--- config.mk ---
export PLATFORM = asap7
export DESIGN_NAME = saph_fpu_issue_flat
export DESIGN_NICKNAME = d
export VERILOG_FILES = /design/src/rtl/saph_fpu_pkg.sv /design/src/rtl/saph_fpi.sv /design/src/rtl/saph_fpu_issue_fifo.sv /design/src/rtl/saph_fpu_issue.sv /design/src/flat_wrapper.sv
export SDC_FILE = /design/constraint.sdc
export NUM_CORES = 1
export LEC_CHECK = 0
export ABC_AREA = 1
export BUFFER_PORTS_ARGS = -buffer_cell BUFx2_ASAP7_75t_R
export CORE_UTILIZATION = 40
export CORNER = WC
export CTS_BUF_LIST = BUFx4_ASAP7_75t_R BUFx8_ASAP7_75t_R BUFx16f_ASAP7_75t_R
export DETAILED_ROUTE_END_ITERATION = 16
export GPL_ROUTABILITY_DRIVEN = 0
export MAX_ROUTING_LAYER = M5
export PLACE_DENSITY = 0.6
export SYNTH_ARGS = -nofsm -noshare
export SYNTH_HDL_FRONTEND = slang
export SYNTH_SLANG_ARGS = --single-unit
--- constraint.sdc ---
# times in ps, capacitances in fF
create_clock -name clk -period 827 [get_ports clk]
set_clock_uncertainty 15 [all_clocks]
set_input_delay 0 -clock clk [delete_from_list [all_inputs] [get_ports clk]]
set_output_delay 0 -clock clk [all_outputs]
set_load 2 [all_outputs]
--- src/rtl/saph_fpu_pkg.sv ---
// saph_fpu_pkg
// Shared types for the shader-core FPU issue path: the 32-bit float
// container, the operation mode encoding, request records and the issue
// stage state encoding.
package saph_fpu_pkg;

    localparam int SAPH_FPU_TAG_W = 5;

    typedef logic [31:0] float;

    typedef enum logic [1:0] {
        FPU_ADD  = 2'd0,
        FPU_MUL  = 2'd1,
        FPU_DIV  = 2'd2,
        FPU_SQRT = 2'd3
    } saph_fpu_mode_t;

    // Full core request as seen on the request port
    typedef struct packed {
        float                      lhs;
        float                      rhs;
        saph_fpu_mode_t            mode;
        logic [SAPH_FPU_TAG_W-1:0] tag;
    } saph_fpu_req_t;

    // Operand part of a request, stored next to a tag of configurable width
    typedef struct packed {
        float           lhs;
        float           rhs;
        saph_fpu_mode_t mode;
    } saph_fpu_op_t;

    typedef enum logic [1:0] {
        IDLE       = 2'd0,
        ISSUE      = 2'd1,
        RETIRE_ERR = 2'd2
    } saph_fpu_issue_state_t;

endpackage

--- src/rtl/saph_fpi.sv ---
// saph_fpi
// Handshake between a GPU-side requester and the FPU demultiplexer.
// The FPU answers a triggered-and-ready operation exactly `latency`
// cycles later on q_res; has_modes advertises which modes are implemented.
interface saph_fpi #(
    parameter int latency = 2
) ();
    import saph_fpu_pkg::*;

    logic           d_trig;
    float           d_lhs;
    float           d_rhs;
    saph_fpu_mode_t d_mode;
    logic           d_ready;
    logic [3:0]     has_modes;
    float           q_res;

    modport GPU (
        output d_trig, d_lhs, d_rhs, d_mode,
        input  d_ready, has_modes, q_res
    );

    modport FPU (
        input  d_trig, d_lhs, d_rhs, d_mode,
        output d_ready, has_modes, q_res
    );

endinterface

--- src/rtl/saph_fpu_issue_fifo.sv ---
// saph_fpu_issue_fifo
// Generic synchronous FIFO. Pointers carry one extra wrap bit so full and
// empty are told apart without a separate flag. ready_o is registered and
// reflects occupancy after the current cycle's push/pop, so a full FIFO
// never admits a push in the same cycle as a pop.
module saph_fpu_issue_fifo #(
    parameter int WIDTH = 8,
    parameter int DEPTH = 4,
    localparam int PtrW = $clog2(DEPTH) + 1
) (
    input  logic             clk,
    input  logic             rst_n,
    input  logic             push_i,
    input  logic [WIDTH-1:0] wdata_i,
    input  logic             pop_i,
    output logic [WIDTH-1:0] rdata_o,
    output logic             empty_o,
    output logic             full_o,
    output logic             ready_o,
    output logic [PtrW-1:0]  count_o
);

    logic [WIDTH-1:0] mem_q [DEPTH];
    logic [PtrW-1:0]  wrPtr_q, wrPtr_d;
    logic [PtrW-1:0]  rdPtr_q, rdPtr_d;
    logic [PtrW-1:0]  countNext;
    logic             ready_q;
    logic             doPush, doPop;

    assign count_o = wrPtr_q - rdPtr_q;
    assign empty_o = (wrPtr_q == rdPtr_q);
    assign full_o  = (wrPtr_q[PtrW-1] != rdPtr_q[PtrW-1]) &&
                     (wrPtr_q[PtrW-2:0] == rdPtr_q[PtrW-2:0]);
    assign doPush  = push_i && !full_o;
    assign doPop   = pop_i && !empty_o;
    assign rdata_o = mem_q[rdPtr_q[PtrW-2:0]];
    assign ready_o = ready_q;

    // Advance pointers by the accepted push/pop of this cycle
    always_comb begin
        wrPtr_d   = wrPtr_q + PtrW'(doPush);
        rdPtr_d   = rdPtr_q + PtrW'(doPop);
        countNext = wrPtr_d - rdPtr_d;
    end

    // Pointer and ready registers; ready looks at next-cycle occupancy
    always_ff @(posedge clk) begin
        if (!rst_n) begin
            wrPtr_q <= '0;
            rdPtr_q <= '0;
            ready_q <= 1'b1;
        end else begin
            wrPtr_q <= wrPtr_d;
            rdPtr_q <= rdPtr_d;
            ready_q <= (countNext < PtrW'(DEPTH));
        end
    end

    // Storage write; contents need no reset since pointers define validity
    always_ff @(posedge clk) begin
        if (doPush) begin
            mem_q[wrPtr_q[PtrW-2:0]] <= wdata_i;
        end
    end

endmodule

--- src/rtl/saph_fpu_issue.sv ---
// saph_fpu_issue
// In-order issue stage from the shader core's FP request port to the
// saph_fpi GPU port. Requests queue in a FIFO; the head drives d_* and
// is popped on d_trig && d_ready. Accepted tags walk a shadow pipeline
// as deep as the FPU latency so results come back tagged and in order.
// Heads whose mode no FPU implements are retired locally with res_err
// once everything older has left the pipeline.
// Optional: define SAPH_FPU_ISSUE_BYPASS_EN to let a supported request
// skip the empty FIFO and reach d_* combinationally in its push cycle.
module saph_fpu_issue
    import saph_fpu_pkg::*;
#(
    parameter int DEPTH = 4,
    parameter int TAG_W = SAPH_FPU_TAG_W
) (
    input  logic             clk,
    input  logic             rst_n,
    input  logic             req_valid,
    output logic             req_ready,
    input  float             req_lhs,
    input  float             req_rhs,
    input  logic [1:0]       req_mode,
    input  logic [TAG_W-1:0] req_tag,
    output logic             res_valid,
    output logic [TAG_W-1:0] res_tag,
    output float             res_value,
    output logic             res_err,
    output logic             busy,
    saph_fpi.GPU             fpi
);

    localparam int Lat    = fpi.latency;
    localparam int EntryW = $bits(saph_fpu_op_t) + TAG_W;
    localparam int CntW   = $clog2(DEPTH) + 1;

    logic                  fifoPush, fifoPop;
    logic                  fifoEmpty, fifoFull, fifoReady;
    logic [EntryW-1:0]     fifoWdata, fifoRdata;
    logic [CntW-1:0]       fifoCount;
    saph_fpu_op_t          reqOp, headOp;
    logic [TAG_W-1:0]      headTag;
    logic                  headSupported;
    saph_fpu_issue_state_t state;
    logic                  accept, bypass, retire;
    logic [TAG_W-1:0]      acceptTag;
    logic                  pipeEmpty, outValid;
    logic [TAG_W-1:0]      outTag;

    assign reqOp     = '{lhs: req_lhs, rhs: req_rhs, mode: saph_fpu_mode_t'(req_mode)};
    assign fifoWdata = {req_tag, reqOp};
    assign {headTag, headOp} = fifoRdata;

    assign req_ready = fifoReady;
    assign fifoPush  = req_valid && req_ready && !fifoFull && !bypass;
    assign fifoPop   = (accept && (state == ISSUE)) || retire;

    saph_fpu_issue_fifo #(
        .WIDTH (EntryW),
        .DEPTH (DEPTH)
    ) u_fifo (
        .clk     (clk),
        .rst_n   (rst_n),
        .push_i  (fifoPush),
        .wdata_i (fifoWdata),
        .pop_i   (fifoPop),
        .rdata_o (fifoRdata),
        .empty_o (fifoEmpty),
        .full_o  (fifoFull),
        .ready_o (fifoReady),
        .count_o (fifoCount)
    );

    assign headSupported = fpi.has_modes[headOp.mode];

    // State is a pure function of the current head; has_modes may change any cycle
    always_comb begin
        state = IDLE;
        if (!fifoEmpty) begin
            state = headSupported ? ISSUE : RETIRE_ERR;
        end
    end

    // Drive the FPU port from the head, or from the request itself when bypassing
    always_comb begin
        bypass     = 1'b0;
        fpi.d_trig = (state == ISSUE);
        fpi.d_lhs  = headOp.lhs;
        fpi.d_rhs  = headOp.rhs;
        fpi.d_mode = headOp.mode;
        acceptTag  = headTag;
`ifdef SAPH_FPU_ISSUE_BYPASS_EN
        // Errors never enter the tag pipeline, so an empty FIFO means nothing older can be pending
        if ((state == IDLE) && req_valid && req_ready && fpi.has_modes[req_mode]) begin
            fpi.d_trig = 1'b1;
            fpi.d_lhs  = req_lhs;
            fpi.d_rhs  = req_rhs;
            fpi.d_mode = saph_fpu_mode_t'(req_mode);
            acceptTag  = req_tag;
            bypass     = fpi.d_ready;
        end
`endif
        accept = fpi.d_trig && fpi.d_ready;
    end

    // An unsupported head retires only when no older result can still appear
    assign retire = (state == RETIRE_ERR) && pipeEmpty;

    if (Lat > 0) begin : g_pipe
        logic [Lat-1:0]   stValid_q;
        logic [TAG_W-1:0] stTag_q [Lat];

        // Shift each accepted tag one stage per cycle toward the result port
        always_ff @(posedge clk) begin
            if (!rst_n) begin
                stValid_q <= '0;
                for (int i = 0; i < Lat; i++) begin
                    stTag_q[i] <= '0;
                end
            end else begin
                stValid_q[0] <= accept;
                stTag_q[0]   <= acceptTag;
                for (int i = 1; i < Lat; i++) begin
                    stValid_q[i] <= stValid_q[i-1];
                    stTag_q[i]   <= stTag_q[i-1];
                end
            end
        end

        assign outValid  = stValid_q[Lat-1];
        assign outTag    = stTag_q[Lat-1];
        assign pipeEmpty = ~|stValid_q;
    end else begin : g_nopipe
        assign outValid  = accept;
        assign outTag    = acceptTag;
        assign pipeEmpty = 1'b1;
    end

    // Result port: FPU result at the output stage, else a local error retirement
    always_comb begin
        res_valid = 1'b0;
        res_tag   = '0;
        res_value = '0;
        res_err   = 1'b0;
        if (outValid) begin
            res_valid = 1'b1;
            res_tag   = outTag;
            res_value = fpi.q_res;
        end else if (retire) begin
            res_valid = 1'b1;
            res_tag   = headTag;
            res_err   = 1'b1;
        end
    end

    assign busy = (fifoCount != '0) || !pipeEmpty;

endmodule

--- src/flat_wrapper.sv ---
// flat-port wrapper written by rule: the top's interface ports become plain ports
module saph_fpu_issue_flat import saph_fpu_pkg::*;
#(
    parameter int DEPTH = 4,
    parameter int TAG_W = SAPH_FPU_TAG_W
)
  (clk, rst_n, req_valid, req_ready, req_lhs, req_rhs, req_mode, req_tag, res_valid, res_tag, res_value, res_err, busy, fpi_d_trig, fpi_d_lhs, fpi_d_rhs, fpi_d_mode, fpi_d_ready, fpi_has_modes, fpi_q_res);
  saph_fpi #(.latency(2)) fpi_i ();
  input  logic clk;
  input  logic rst_n;
  input  logic req_valid;
  output logic req_ready;
  input  float req_lhs;
  input  float req_rhs;
  input  logic [1:0] req_mode;
  input  logic [TAG_W-1:0] req_tag;
  output logic res_valid;
  output logic [TAG_W-1:0] res_tag;
  output float res_value;
  output logic res_err;
  output logic busy;
  output wire logic [$bits(fpi_i.d_trig)-1:0] fpi_d_trig;
  output wire logic [$bits(fpi_i.d_lhs)-1:0] fpi_d_lhs;
  output wire logic [$bits(fpi_i.d_rhs)-1:0] fpi_d_rhs;
  output wire logic [$bits(fpi_i.d_mode)-1:0] fpi_d_mode;
  input wire logic [$bits(fpi_i.d_ready)-1:0] fpi_d_ready;
  input wire logic [$bits(fpi_i.has_modes)-1:0] fpi_has_modes;
  input wire logic [$bits(fpi_i.q_res)-1:0] fpi_q_res;
  assign fpi_d_trig = fpi_i.d_trig;
  assign fpi_d_lhs = fpi_i.d_lhs;
  assign fpi_d_rhs = fpi_i.d_rhs;
  assign fpi_d_mode = fpi_i.d_mode;
  assign fpi_i.d_ready = fpi_d_ready;
  assign fpi_i.has_modes = fpi_has_modes;
  assign fpi_i.q_res = fpi_q_res;
  saph_fpu_issue #(.DEPTH(DEPTH), .TAG_W(TAG_W)) u_core (.clk(clk), .rst_n(rst_n), .req_valid(req_valid), .req_ready(req_ready), .req_lhs(req_lhs), .req_rhs(req_rhs), .req_mode(req_mode), .req_tag(req_tag), .res_valid(res_valid), .res_tag(res_tag), .res_value(res_value), .res_err(res_err), .busy(busy), .fpi(fpi_i));
endmodule
# [After elaboration in Yosys (flattened, before gate mapping)]
# Memories as Yosys holds them, arrays and structs flattened. A register that Yosys moved wholly into a read port is not among the register bits.
# Index checks and enable logic that the tools add are counted.
[classes] n_addsub=4 magnitude_cmp=2 eq_ne=5 muxes=17 n_bitwise=2 n_reduce_logical=15
[op_table] cell="32-bit 2-to-1 mux" n=1
[op_table] cell="5-bit 2-to-1 mux" n=4
[op_table] cell="1-bit logical AND" n=8
[op_table] cell="1-bit 2-to-1 mux" n=8
[op_table] cell="3-bit by 1-bit adder with 3-bit output" n=2
[op_table] cell="2-bit 2-to-1 mux" n=3
[op_table] cell="3-bit subtractor" n=2
[op_table] cell="3-bit == test" n=1
[op_table] cell="1-bit logical NOT" n=3
[op_table] cell="2-bit by 3-bit < comparator with 1-bit output (second input constant)" n=1
[op_table] cell="3-bit < comparator (second input constant)" n=1
[op_table] cell="3-bit nonzero test" n=1
[op_table] cell="1-bit binary-select mux with 2-bit select" n=1
[op_table] cell="2-bit by 1-bit == test with 1-bit output (second input constant)" n=1
[op_table] cell="2-bit == test" n=1
[op_table] cell="2-bit == test (second input constant)" n=1
[op_table] cell="1-bit logical OR" n=2
[op_table] cell="1-bit OR" n=2
[op_table] cell="2-bit OR reduction" n=1
[op_table] cell="1-bit inequality test" n=1
[word_totals] regBits=9 mem_bits_rw=294 out_inout_bits=108 word_cells=51 mem_count=2
[memory_table] name="u_core.u_fifo.mem_q" depth=4 word_bits=71 rd=1 rd_clocked_by_memory_dff=1 wr=1 line_no="saph_fpu_issue_fifo.sv:23" rtl="logic [WIDTH-1:0] mem_q [DEPTH];"
[memory_table] name="u_core.g_pipe.stTag_q" depth=2 word_bits=5 rd=2 rd_clocked_by_memory_dff=0 wr=2 line_no="saph_fpu_issue.sv:110" rtl="logic [TAG_W-1:0] stTag_q [Lat];"

# [Depth between registers and ports, before layout]
# Gate-level depths: netlist of the first run.
[depth] ltp_word=12 mapped_depth=16 ltp_nobuf=15

# [Cells and area by module]
# A second synthesis of the first run with hierarchy kept.
[unflattened] cells_unflattened=1478 area_unflattened_um2=192.660
[modules_own_cells] module="saph_fpu_issue_fifo" n_inst=1 cells_each=1376 area_per_inst_um2=181.492 seq_area_each_um2=84.856
[modules_own_cells] module="saph_fpu_issue" n_inst=1 cells_each=102 area_per_inst_um2=11.168 seq_area_each_um2=3.499

# [Least setup slack after synthesis of the first run]
# Ideal clock, no wire load.
[synth_timing] path_kind="register to register" startpoint="reg u_core.u_fifo.rdPtr_q[0]" endpoint="reg u_core.u_fifo.ready_q (netlist: u_core.u_fifo.ready_o)" arrival_ps=512.7 slack_ps=270.0 path_stages_with_launch=16 n_path_buf=2 period_less_slack_ps=557.0 path_cell_list="DFFHQNx1 BUFx12f INVx8 BUFx12f AOI21x1 NAND2x2 AOI21x1 OAI21x1 AOI21x1 NAND2x2 AOI21x1 NAND2x1 AOI21x1 OAI21x1 AOI21x1 NAND2x2"
[synth_between] elab_chain_cells=10 elab_cells_between_ends=19 classes_between="add/sub: 3; order compare: 1; eq/ne: 4; mux: 1; reduce/logical: 10"
[synth_lines] item="from (decl)" line_no="saph_fpu_issue_fifo.sv:25" rtl="logic [PtrW-1:0] rdPtr_q, rdPtr_d;"
[synth_lines] item="from (signal assigned)" line_no="saph_fpu_issue_fifo.sv:54" rtl="rdPtr_q <= rdPtr_d;"
[synth_lines] item="3-bit == test *" line_no="saph_fpu_issue_fifo.sv:31" rtl="assign empty_o = (wrPtr_q == rdPtr_q);"
[synth_lines] item="2-bit 2-to-1 mux *" line_no="saph_fpu_issue.sv:78" rtl="if (!fifoEmpty) begin"
[synth_lines] item="2-bit by 1-bit == test with 1-bit output *" line_no="saph_fpu_issue.sv:86" rtl="fpi.d_trig = (state == ISSUE);"
[synth_lines] item="via fpi_d_trig" line_no="flat_wrapper.sv:22" rtl="output wire logic [$bits(fpi_i.d_trig)-1:0] fpi_d_trig;"
[synth_lines] item="1-bit logical AND" line_no="saph_fpu_issue.sv:102" rtl="accept = fpi.d_trig && fpi.d_ready;"
[synth_lines] item="1-bit logical AND *" line_no="saph_fpu_issue.sv:55" rtl="assign fifoPop = (accept && (state == ISSUE)) || retire;"
[synth_lines] item="1-bit logical OR *" line_no="saph_fpu_issue.sv:55"
[synth_lines] item="1-bit logical AND *" line_no="saph_fpu_issue_fifo.sv:35" rtl="assign doPop = pop_i && !empty_o;"
[synth_lines] item="3-bit by 1-bit adder with 3-bit output *" line_no="saph_fpu_issue_fifo.sv:42" rtl="rdPtr_d = rdPtr_q + PtrW'(doPop);"
[synth_lines] item="3-bit subtractor *" line_no="saph_fpu_issue_fifo.sv:43" rtl="countNext = wrPtr_d - rdPtr_d;"
[synth_lines] item="3-bit < comparator *" line_no="saph_fpu_issue_fifo.sv:55" rtl="ready_q <= (countNext < PtrW'(DEPTH));"
[synth_lines] item="to (signal assigned)" line_no="saph_fpu_issue_fifo.sv:55"
[synth_lines] item="to (decl)" line_no="saph_fpu_issue_fifo.sv:27" rtl="logic ready_q;"
# Mark *: on every way through the listed nets, which the timed path passes. The rest lies on a longest branch.
# A chain may end at the register's enable or synchronous reset.

# [Final worst setup path of the first run]
[layout_timing] startpoint="reg u_core.u_fifo.rdPtr_q[1]" endpoint="out res_tag[1]"
[layout_between] elab_chain_cells=6
[layout_lines] item="3-bit == test" line_no="saph_fpu_issue_fifo.sv:31"
[layout_lines] item="2-bit 2-to-1 mux" line_no="saph_fpu_issue.sv:78"
[layout_lines] item="2-bit == test" line_no="saph_fpu_issue.sv:106" rtl="assign retire = (state == RETIRE_ERR) && pipeEmpty;"
[layout_lines] item="1-bit logical AND" line_no="saph_fpu_issue.sv:106"
[layout_lines] item="5-bit 2-to-1 mux" line_no="saph_fpu_issue.sv:148" rtl="end else if (retire) begin"
[layout_lines] item="5-bit 2-to-1 mux" line_no="saph_fpu_issue.sv:144" rtl="if (outValid) begin"
[layout_lines] item="to (decl)" line_no="flat_wrapper.sv:18" rtl="output logic [TAG_W-1:0] res_tag;"
# Every way passes these cells.

==> impl_metrics.json, run 1 <==
{
  "maxCapViolations": 0,
  "htree_levels": 1,
  "critPathLaunch": "u_core.u_fifo.rdPtr_q[1]",
  "clock_latency_ps": 123,
  "path_cells": "INVx8 -> BUFx2 -> OAI21x1 -> OA22x2 -> AO22x1 -> BUFx2",
  "antenna_left": 0,
  "routed_wl_mm": 4.182,
  "dp_cells": 1792,
  "nets": 2145,
  "cts.clk_slew.worst_paths_ps": 22,
  "path_max_fanout": 48,
  "synth-seq-area-share": 0.4424,
  "die_h_um": 24.34,
  "fill_cells": 2553,
  "cts_hold_buf": 366,
  "fin_crit_ps": 713.4,
  "wl_m4_um": 286,
  "synthFlopType": "DFFHQNx1",
  "status": "completed",
  "drive_above_1_share": 0.3526,
  "power_mw": 1.856,
  "wl_m3_mm": 1.971,
  "numCtsBuffers": 19,
  "wl_per_cell_um": 1.893,
  "via_per_inst": 6.592,
  "top_layer_used": "M5",
  "dp.final_hpwl_mm": 2.442,
  "hold_viol": 0,
  "arrival_ps": 698,
  "ys_seq_elements": 303,
  "r2r_end": "u_core.u_fifo.ready_o",
  "vias": 14560,
  "grt_pass1_wl_mm": 6.696,
  "grt_start_max_net_pins": 94,
  "antenna_cells_inserted": 0,
  "whs_ps": 0.6929,
  "yosysMostFrequentCell": "AO21x1",
  "firstDrtPassIters": 4,
  "clock.fmax_mhz": 1402,
  "remaining_drc_errors": 0,
  "powerDensity_mw_per_mm2": 7619,
  "io_buffers": 218,
  "synthCells": 1573,
  "setup_viol": 0,
  "syn2layout_area_growth_pct": 22.00,
  "syn_nets": 1684,
  "final_max_slew_viol_count": 0,
  "cts.path.max_buffers": 3,
  "r2r_slack_ps": 133,
  "fin_crit_sh": 0.8627,
  "min-delay-start": "fpi_has_modes[1]",
  "post_cts_resized": 0,
  "register_area_um2": 88.41,
  "ios": 219,
  "m2_length_mm": 1.776,
  "synth_top_area_frac": 0.4424,
  "postSynthAreaPerCell_um2": 0.1270,
  "netlist-cell-type-count": 24,
  "min_path_type": "input pin to flop",
  "critPathMostFrequentCell": "BUFx2",
  "die_area_um2": 592.6,
  "worstSetupPathType": "flop to primary output",
  "yosysWarnings": 1,
  "cts-root-buf": "BUFx8",
  "multi_input_area_um2": 95.62,
  "tightest_slew_ps": 266.8,
  "post-cts-setup-buffers": 0,
  "drt_iter0_markers": 237,
  "synth_commonest_cells": "541 x AO21x1, 318 x NOR2x1, 303 x DFFHQNx1, 178 x BUFx2, 75 x NAND2x1",
  "die_x_um": 24.34,
  "gr-total-overflow": 0,
  "slew_headroom": 0.1662,
  "rsz0062_at_grt": "false",
  "fin_setup_tns_ps": 0,
  "yosysTopAreaCell": "DFFHQNx1",
  "crit_end": "res_tag[1]",
  "critPathMaxStageDelay_ps": 163,
  "power_leakage_nw": 2833,
  "core-area_um2": 493.8,
  "grt.total_usage": 0.1095,
  "r2r_cells": 15,
  "rr_startpoint": "u_core.u_fifo.rdPtr_q[1]",
  "cp-start-kind": "flop",
  "vdd_drop_max_mv": 2.526,
  "worstPathRequired_ps": 812,
  "syn-cell-area_um2": 199.7,
  "crit_path_top_delay_cell": "DFFHQNx3",
  "netlist_top_cells_area": "DFFHQNx1 44%, AO21x1 24%, NOR2x1 14%",
  "std_cell_rows": 82,
  "final_cell_count_no_fill": 2209,
  "initial_core_util": 0.4044,
  "cts_tree": "built",
  "crit_path_end_kind": "primary output",
  "ys_async_sr_fraction": 0,
  "grt_pass1_vias": 14070,
  "clock-sinks": 303
}
[metal layers]
layer	GRT usage	up-vias
M3	0.1724	605
M7	-	-
M2	0.1980	7754
M5	0.01789	0
M4	0.02029	148
M6	-	0
M1	-	6055
[state kept, by name (all words and copies together), names as in the netlist]
signal                   cells
u_core.g_pipe.stValid_q      2
u_core.u_fifo.rdPtr_q        3
u_core.u_fifo.mem_q        284
u_core.u_fifo.ready_o        1
u_core.g_pipe.stTag_q       10
u_core.u_fifo.wrPtr_q        3
[per-stage QoR]
step	util	setup slack [ps]	area (µm²)
floorplan	-	270.0	199.7
global placement	0.4223	129.6	208.5
detailed placement	0.4223	122.0	208.5
CTS	0.4906	110.4	242.3
global route	0.4934	80.95	243.6
finish	0.4934	113.6	243.6
[worst min-delay path by stage]
stage                                 end  slack [ps]  cells past startpoint
4_1_cts        u_core.u_fifo.mem_q[3][22]         -98                      2
5_1_grt        u_core.u_fifo.mem_q[3][45]         0.5                      6
3_5_place_dp   u_core.u_fifo.mem_q[2][62]          31                      2
2_1_floorplan    u_core.u_fifo.rdPtr_q[2]         -11                      1
6_report         u_core.u_fifo.rdPtr_q[0]         0.7                      7
3_3_place_gp   u_core.u_fifo.mem_q[0][62]          30                      2
[cell usage in the layout (no fill, tap or decap), types with 6 or more instances in the layout]
cell type	instances
BUFx2	610
AO21x1	541
NOR2x1	318
DFFHQNx1	301
NAND2x1	75
AND2x2	39
OAI21x1	27
INVx1	26
AOI21x1	21
BUFx16f	16
BUFx6f	8
INVx2	6
[cell type report]
cell class                 instances  area share
timing repair buffer             623      0.1895
multi-input combinational       1056      0.3924
tap                              164     0.01963
inverter                          31    0.006642
sequential                       303      0.3629
clock buffer                      22     0.02507
clock inverter                    10    0.003890
[critical path, delay by kind of cell (launching register included)]
family	cells	cell delay (ps)
buffers and inverters	3	249
AOI/OAI and AO/OA	3	135
DFF	1	163
[kinds of logic (layout without fill, tap and decap cells)]
logic type | after synthesis | in the layout | share of synthesized area
AO/OA/AOI/OAI | 599 | 599 | 0.2720
buffers and inverters | 214 | 686 | 0.07878
XOR/XNOR | 6 | 6 | 0.004819
flip-flops | 303 | 303 | 0.4424
AND/OR/NAND/NOR | 451 | 451 | 0.2020
[power breakdown]
part           internal (mW)  switching, mW
registers              0.664          0.119
logic                  0.453          0.373
clock network          0.125          0.120
No activity file was read; power rests on OpenSTA's default activity.
==> run 2, diff against run 1 <==
--- a/config.mk
+++ b/config.mk
@@ -9,11 +9,12 @@
 export BUFFER_PORTS_ARGS = -buffer_cell BUFx2_ASAP7_75t_R
 export CORE_UTILIZATION = 40
 export CORNER = WC
-export CTS_BUF_LIST = BUFx4_ASAP7_75t_R BUFx8_ASAP7_75t_R BUFx16f_ASAP7_75t_R
+export CTS_CLUSTER_SIZE = 28
 export DETAILED_ROUTE_END_ITERATION = 16
 export GPL_ROUTABILITY_DRIVEN = 0
 export MAX_ROUTING_LAYER = M5
 export PLACE_DENSITY = 0.6
+export SKIP_CTS_REPAIR_TIMING = 1
 export SYNTH_ARGS = -nofsm -noshare
 export SYNTH_HDL_FRONTEND = slang
 export SYNTH_SLANG_ARGS = --single-unit
==> run 2 against run 1 <==
- largest cell class unchanged
- non-clock buffer count is 19 lower
- wire length is 0.43% lower
- clock-buffer cell count increased by 4
- critical endpoint is now res_tag[3]
- critical path type unchanged
- final cell count shrank 0.86%
- the flow now finishes with violations (negative hold slack)
==> impl_metrics.json, run 2 (synthesized netlist as in run 1, its figures left out) <==
{
  "vdd_drop_max_mv": 2.503,
  "crit_path_top_delay_cell": "DFFHQNx3",
  "io_buffers": 218,
  "cts.clk_slew.worst_paths_ps": 22,
  "fin_crit_sh": 0.8613,
  "fin_crit_ps": 712.3,
  "post-place-ws_ps": 122.0,
  "mostFrequentLayoutCells": "592 x BUFx2, 541 x AO21x1, 318 x NOR2x1, 301 x DFFHQNx1, 75 x NAND2x1",
  "largest_register_ffs": 284,
  "power_leakage_nw": 2823,
  "numCtsBuffers": 19,
  "vias": 14370,
  "slew_headroom": 0.1233,
  "nets": 2126,
  "cts_tree": "built",
  "wl_per_cell_um": 1.901,
  "via_per_inst": 6.559,
  "remaining_drc_errors": 0,
  "fin_setup_tns_ps": 0,
  "rsz0062_at_grt": "false",
  "final_max_slew_viol_count": 0,
  "ios": 219,
  "crit_path_end_kind": "primary output",
  "min_path_type": "input pin to flop",
  "gr-total-overflow": 0,
  "antenna_cells_inserted": 0,
  "core-area_um2": 493.8,
  "drt_iter0_markers": 265,
  "initial_core_util": 0.4044,
  "cts.path.max_buffers": 3,
  "antenna_left": 0,
  "cts-root-buf": "BUFx8",
  "grt_pass1_vias": 12260,
  "maxCapViolations": 0,
  "setup_viol": 0,
  "status": "finished with violations",
  "htree_levels": 1,
  "die_area_um2": 592.6,
  "powerDensity_mw_per_mm2": 7689,
  "drive_above_1_share": 0.3465,
  "m4_usage": 0.02121,
  "arrival_ps": 697,
  "clock_latency_ps": 124,
  "grt_pass1_wl_mm": 6.182,
  "fin_util": 0.4915,
  "die_x_um": 24.34,
  "grt_start_max_net_pins": 94,
  "gr-usage-m2": 0.1916,
  "path_cells": "INVx8 -> BUFx2 -> OAI21x1 -> OA22x2 -> AO22x1 -> BUFx2",
  "clock.fmax_mhz": 1404,
  "clock-sinks": 303,
  "critPathMostFrequentCell": "BUFx2",
  "std_cell_rows": 82,
  "tightest_slew_ps": 280.5,
  "use_m3": 0.1534,
  "worstSetupPathType": "flop to primary output",
  "dp_cells": 1792,
  "final_common_cell": "BUFx2",
  "final_cell_count_no_fill": 2190,
  "syn2layout_area_growth_pct": 21.53,
  "path_delay_family": "buffers and inverters",
  "worstPathRequired_ps": 812,
  "grt.total_usage": 0.1025,
  "routed_wl_mm": 4.164,
  "path_max_fanout": 48,
  "fin_ws_ps": 114.7,
  "hold_viol": 31,
  "critPathMaxStageDelay_ps": 163,
  "whs_ps": -91.03,
  "dp.final_hpwl_mm": 2.442,
  "die_h_um": 24.34,
  "worst-path-buf-inv": 3,
  "cp-start-kind": "flop",
  "violations": "negative hold slack",
  "firstDrtPassIters": 6,
  "grt-busiest-layer": "M2"
}
[run 2: final cells by class]
| cell class | count | area (µm²) |
|---|---|---|
| clock buffers | 26 | 6.780 |
| clock inverters | 6 | 0.7144 |
| fillers | 2547 | 251.1 |
| inverters | 31 | 1.618 |
| multi-input cells | 1056 | 95.62 |
| flip-flops and latches | 303 | 88.41 |
| well taps | 164 | 4.782 |
| repair buffers | 604 | 44.78 |
[run 2: path summary, 6_finish.rpt]
kind / to / cells after the start / slack (ps) / from
min: u_core.u_fifo.rdPtr_q[2] / 2 / -91 / rst_n
max: res_tag[3] / 6 / 115 / u_core.u_fifo.rdPtr_q[1]
min reg2reg: u_core.g_pipe.stTag_q[0][5] / 1 / 53 / u_core.g_pipe.stTag_q[0][0]
max reg2reg: u_core.u_fifo.ready_o / 14 / 131 / u_core.u_fifo.rdPtr_q[0]
[run 2: power by group]
group	switching [mW]	internal, mW	total, mW
Sequential	0.119	0.664	0.783
Clock	0.120	0.137	0.257
Combinational	0.373	0.452	0.826
[run 2: through the flow]
stage / area [µm²] / power [mW]
final: 242.7 / 1.866
after global routing: 242.7 / 1.941
after detailed placement: 208.5 / 1.561
after CTS: 216.0 / 1.816
after global placement: 208.5 / 1.558
after floorplan: 199.7 / 1.478
[run 2: metal layers]
metal	wire, µm	up-vias	part of all wire
M7	0	-	0
M6	0	0	0
M5	155	0	0.037
M4	262	151	0.063
M3	1954	557	0.47
M2	1791	7640	0.43
M1	-	6017	-
==> run 3, diff against run 2 <==
==> constraint.sdc (replaced) <==
# times in ps, capacitances in fF
create_clock -name clk -period 870 [get_ports clk]
set_clock_uncertainty 15 [all_clocks]
set_input_delay 0 -clock clk [delete_from_list [all_inputs] [get_ports clk]]
set_output_delay 0 -clock clk [all_outputs]
set_load 2 [all_outputs]
==> run 3 against run 2 <==
- the run still ends with negative hold slack unresolved
- sequential share of layout area is essentially flat
- global-route usage is essentially flat
- non-clock buffer count shrank 3
- register-to-register slack lost 6 ps
- via count grew 0.24%
- critical path depth grew 4
- final cell count is essentially flat
==> impl_metrics.json, run 3 (synthesized netlist as in run 1, its figures left out) <==
{
  "pwr-share-comb": 0.441,
  "path_cells": "INVx8 -> NOR2x1 -> NOR2x2 -> NOR2x2 -> INVx3 -> OAI21x1 -> NAND3x2 -> INVx2 -> AO22x1 -> BUFx2",
  "min-delay-start": "fpi_d_ready",
  "hold_viol": 23,
  "die_x_um": 24.34,
  "cts_tree": "built",
  "largest_register_ffs": 284,
  "cp-start-kind": "flop",
  "violations": "negative hold slack",
  "switching_share": 0.3278,
  "cts.path.max_buffers": 3,
  "fin_crit_ps": 749.6,
  "power_frac_seq": 0.420,
  "numCtsBuffers": 19,
  "path_max_fanout": 79,
  "via_per_inst": 6.581,
  "clock-sinks": 303,
  "vias": 14400,
  "final_area_um2": 242.6,
  "dp.final_hpwl_mm": 2.418,
  "antenna_cells_inserted": 0,
  "maxCapViolations": 0,
  "core-area_um2": 493.8,
  "slew_headroom": 0.06592,
  "hold_depth": 3,
  "crit_path_end_kind": "primary output",
  "mostFrequentLayoutCells": "591 x BUFx2, 541 x AO21x1, 318 x NOR2x1, 301 x DFFHQNx1, 75 x NAND2x1",
  "cts-root-buf": "BUFx8",
  "firstDrtPassIters": 4,
  "worst-path-buf-inv": 4,
  "status": "finished with violations",
  "die_area_um2": 592.6,
  "nets": 2123,
  "initial_core_util": 0.4044,
  "die_h_um": 24.34,
  "clock.fmax_mhz": 1334,
  "r2r_slack_ps": 126,
  "clock_latency_ps": 124,
  "grt_pass1_vias": 12170,
  "netSwitchingPower_mw": 0.5832,
  "grt_pass1_wl_mm": 6.145,
  "final_cell_count_no_fill": 2188,
  "grt-busiest-layer": "M2",
  "fin_util": 0.4913,
  "final_max_slew_viol_count": 0,
  "ios": 219,
  "remaining_drc_errors": 0,
  "whs_ps": -89.60,
  "fill_cells": 2504,
  "critPathMostFrequentCell": "NOR2x2",
  "crit_path_top_delay_cell": "DFFHQNx3",
  "rr_startpoint": "u_core.u_fifo.rdPtr_q[0]",
  "path_delay_family": "buffers and inverters",
  "gr-usage-m2": 0.1938,
  "r2r_cells": 15,
  "dp_cells": 1788,
  "post_dp_cell_area_um2": 208.1,
  "wl_per_cell_um": 1.909,
  "htree_levels": 1,
  "arrival_ps": 735,
  "critPathLaunch": "u_core.u_fifo.rdPtr_q[0]",
  "routed_wl_mm": 4.177,
  "worstSetupPathType": "flop to primary output",
  "critPathMaxStageDelay_ps": 170,
  "gr-total-overflow": 0,
  "tightest_slew_ps": 298.9,
  "clkPwrFrac": 0.139,
  "power_leakage_nw": 2813,
  "drive_above_1_share": 0.3458,
  "grt_start_max_net_pins": 87,
  "use_m3": 0.1508,
  "rsz0062_at_grt": "false",
  "vdd_drop_max_mv": 2.607,
  "powerDensity_mw_per_mm2": 7332,
  "r2r_end": "u_core.u_fifo.ready_o",
  "io_buffers": 218,
  "final_common_cell": "BUFx2",
  "setup_viol": 0,
  "antenna_left": 0,
  "m4_usage": 0.02121,
  "hold_path_end": "u_core.g_pipe.stValid_q[0]",
  "worstPathRequired_ps": 855,
  "grt.total_usage": 0.1022,
  "cts.clk_slew.worst_paths_ps": 22,
  "fin_setup_tns_ps": 0,
  "fin_crit_sh": 0.8616,
  "syn2layout_area_growth_pct": 21.49,
  "min_path_type": "input pin to flop",
  "std_cell_rows": 82,
  "p_int_mw": 1.193,
  "drt_iter0_markers": 229
}
-- run 3: worst max-delay path by stage --
stage,to,depth (start not counted),slack (ps)
floorplan,u_core.u_fifo.ready_o,15,313
global placement,u_core.u_fifo.ready_o,15,140
detailed placement,u_core.u_fifo.ready_o,15,131
CTS,res_tag[1],10,124
global route,res_tag[1],10,93
finish,res_tag[4],10,120
-- run 3: routing by layer --
layer | vias to the layer above | wire [µm]
M7 | - | 0
M3 | 612 | 1949
M6 | 0 | 0
M5 | 0 | 145
M4 | 145 | 298
M2 | 7630 | 1783
M1 | 6012 | -
-- run 3: metrics by stage --
step	hold WS [ps]	setup slack, ps	power [mW]
after floorplan	-11.09	313.0	1.405
after global placement	30.65	140.2	1.480
after detailed placement	30.81	130.7	1.483
after CTS	-106.0	124.1	1.729
after global routing	-95.71	93.33	1.849
final	-89.60	120.4	1.779
-- run 3: worst register-to-register path, delay by kind of cell (launching register included) --
kind	cells	stage delay, ps
AOI/OAI and AO/OA	5	178
buffers and inverters	3	139
DFF	1	170
and+or+nand+nor	7	225
-- run 3: layout make-up --
class,count,area [µm²],share of cell area
Sequential cell,303,88.41,0.3644
Clock buffer,28,7.028,0.02897
Tap cell,164,4.782,0.01971
Multi-Input combinational cell,1056,95.62,0.3941
Clock inverter,5,0.6998,0.002885
Timing Repair Buffer,601,44.45,0.1832
Inverter,31,1.618,0.006671
-- run 3: power by group through the flow --
stage / combinational (mW) / sequential [mW] / clock (mW)
2_1_floorplan: 0.663 / 0.742 / 0
4_1_cts: 0.730 / 0.747 / 0.252
3_3_place_gp: 0.723 / 0.757 / 0
6_report: 0.784 / 0.747 / 0.248
5_1_grt: 0.829 / 0.758 / 0.263
3_5_place_dp: 0.726 / 0.758 / 0
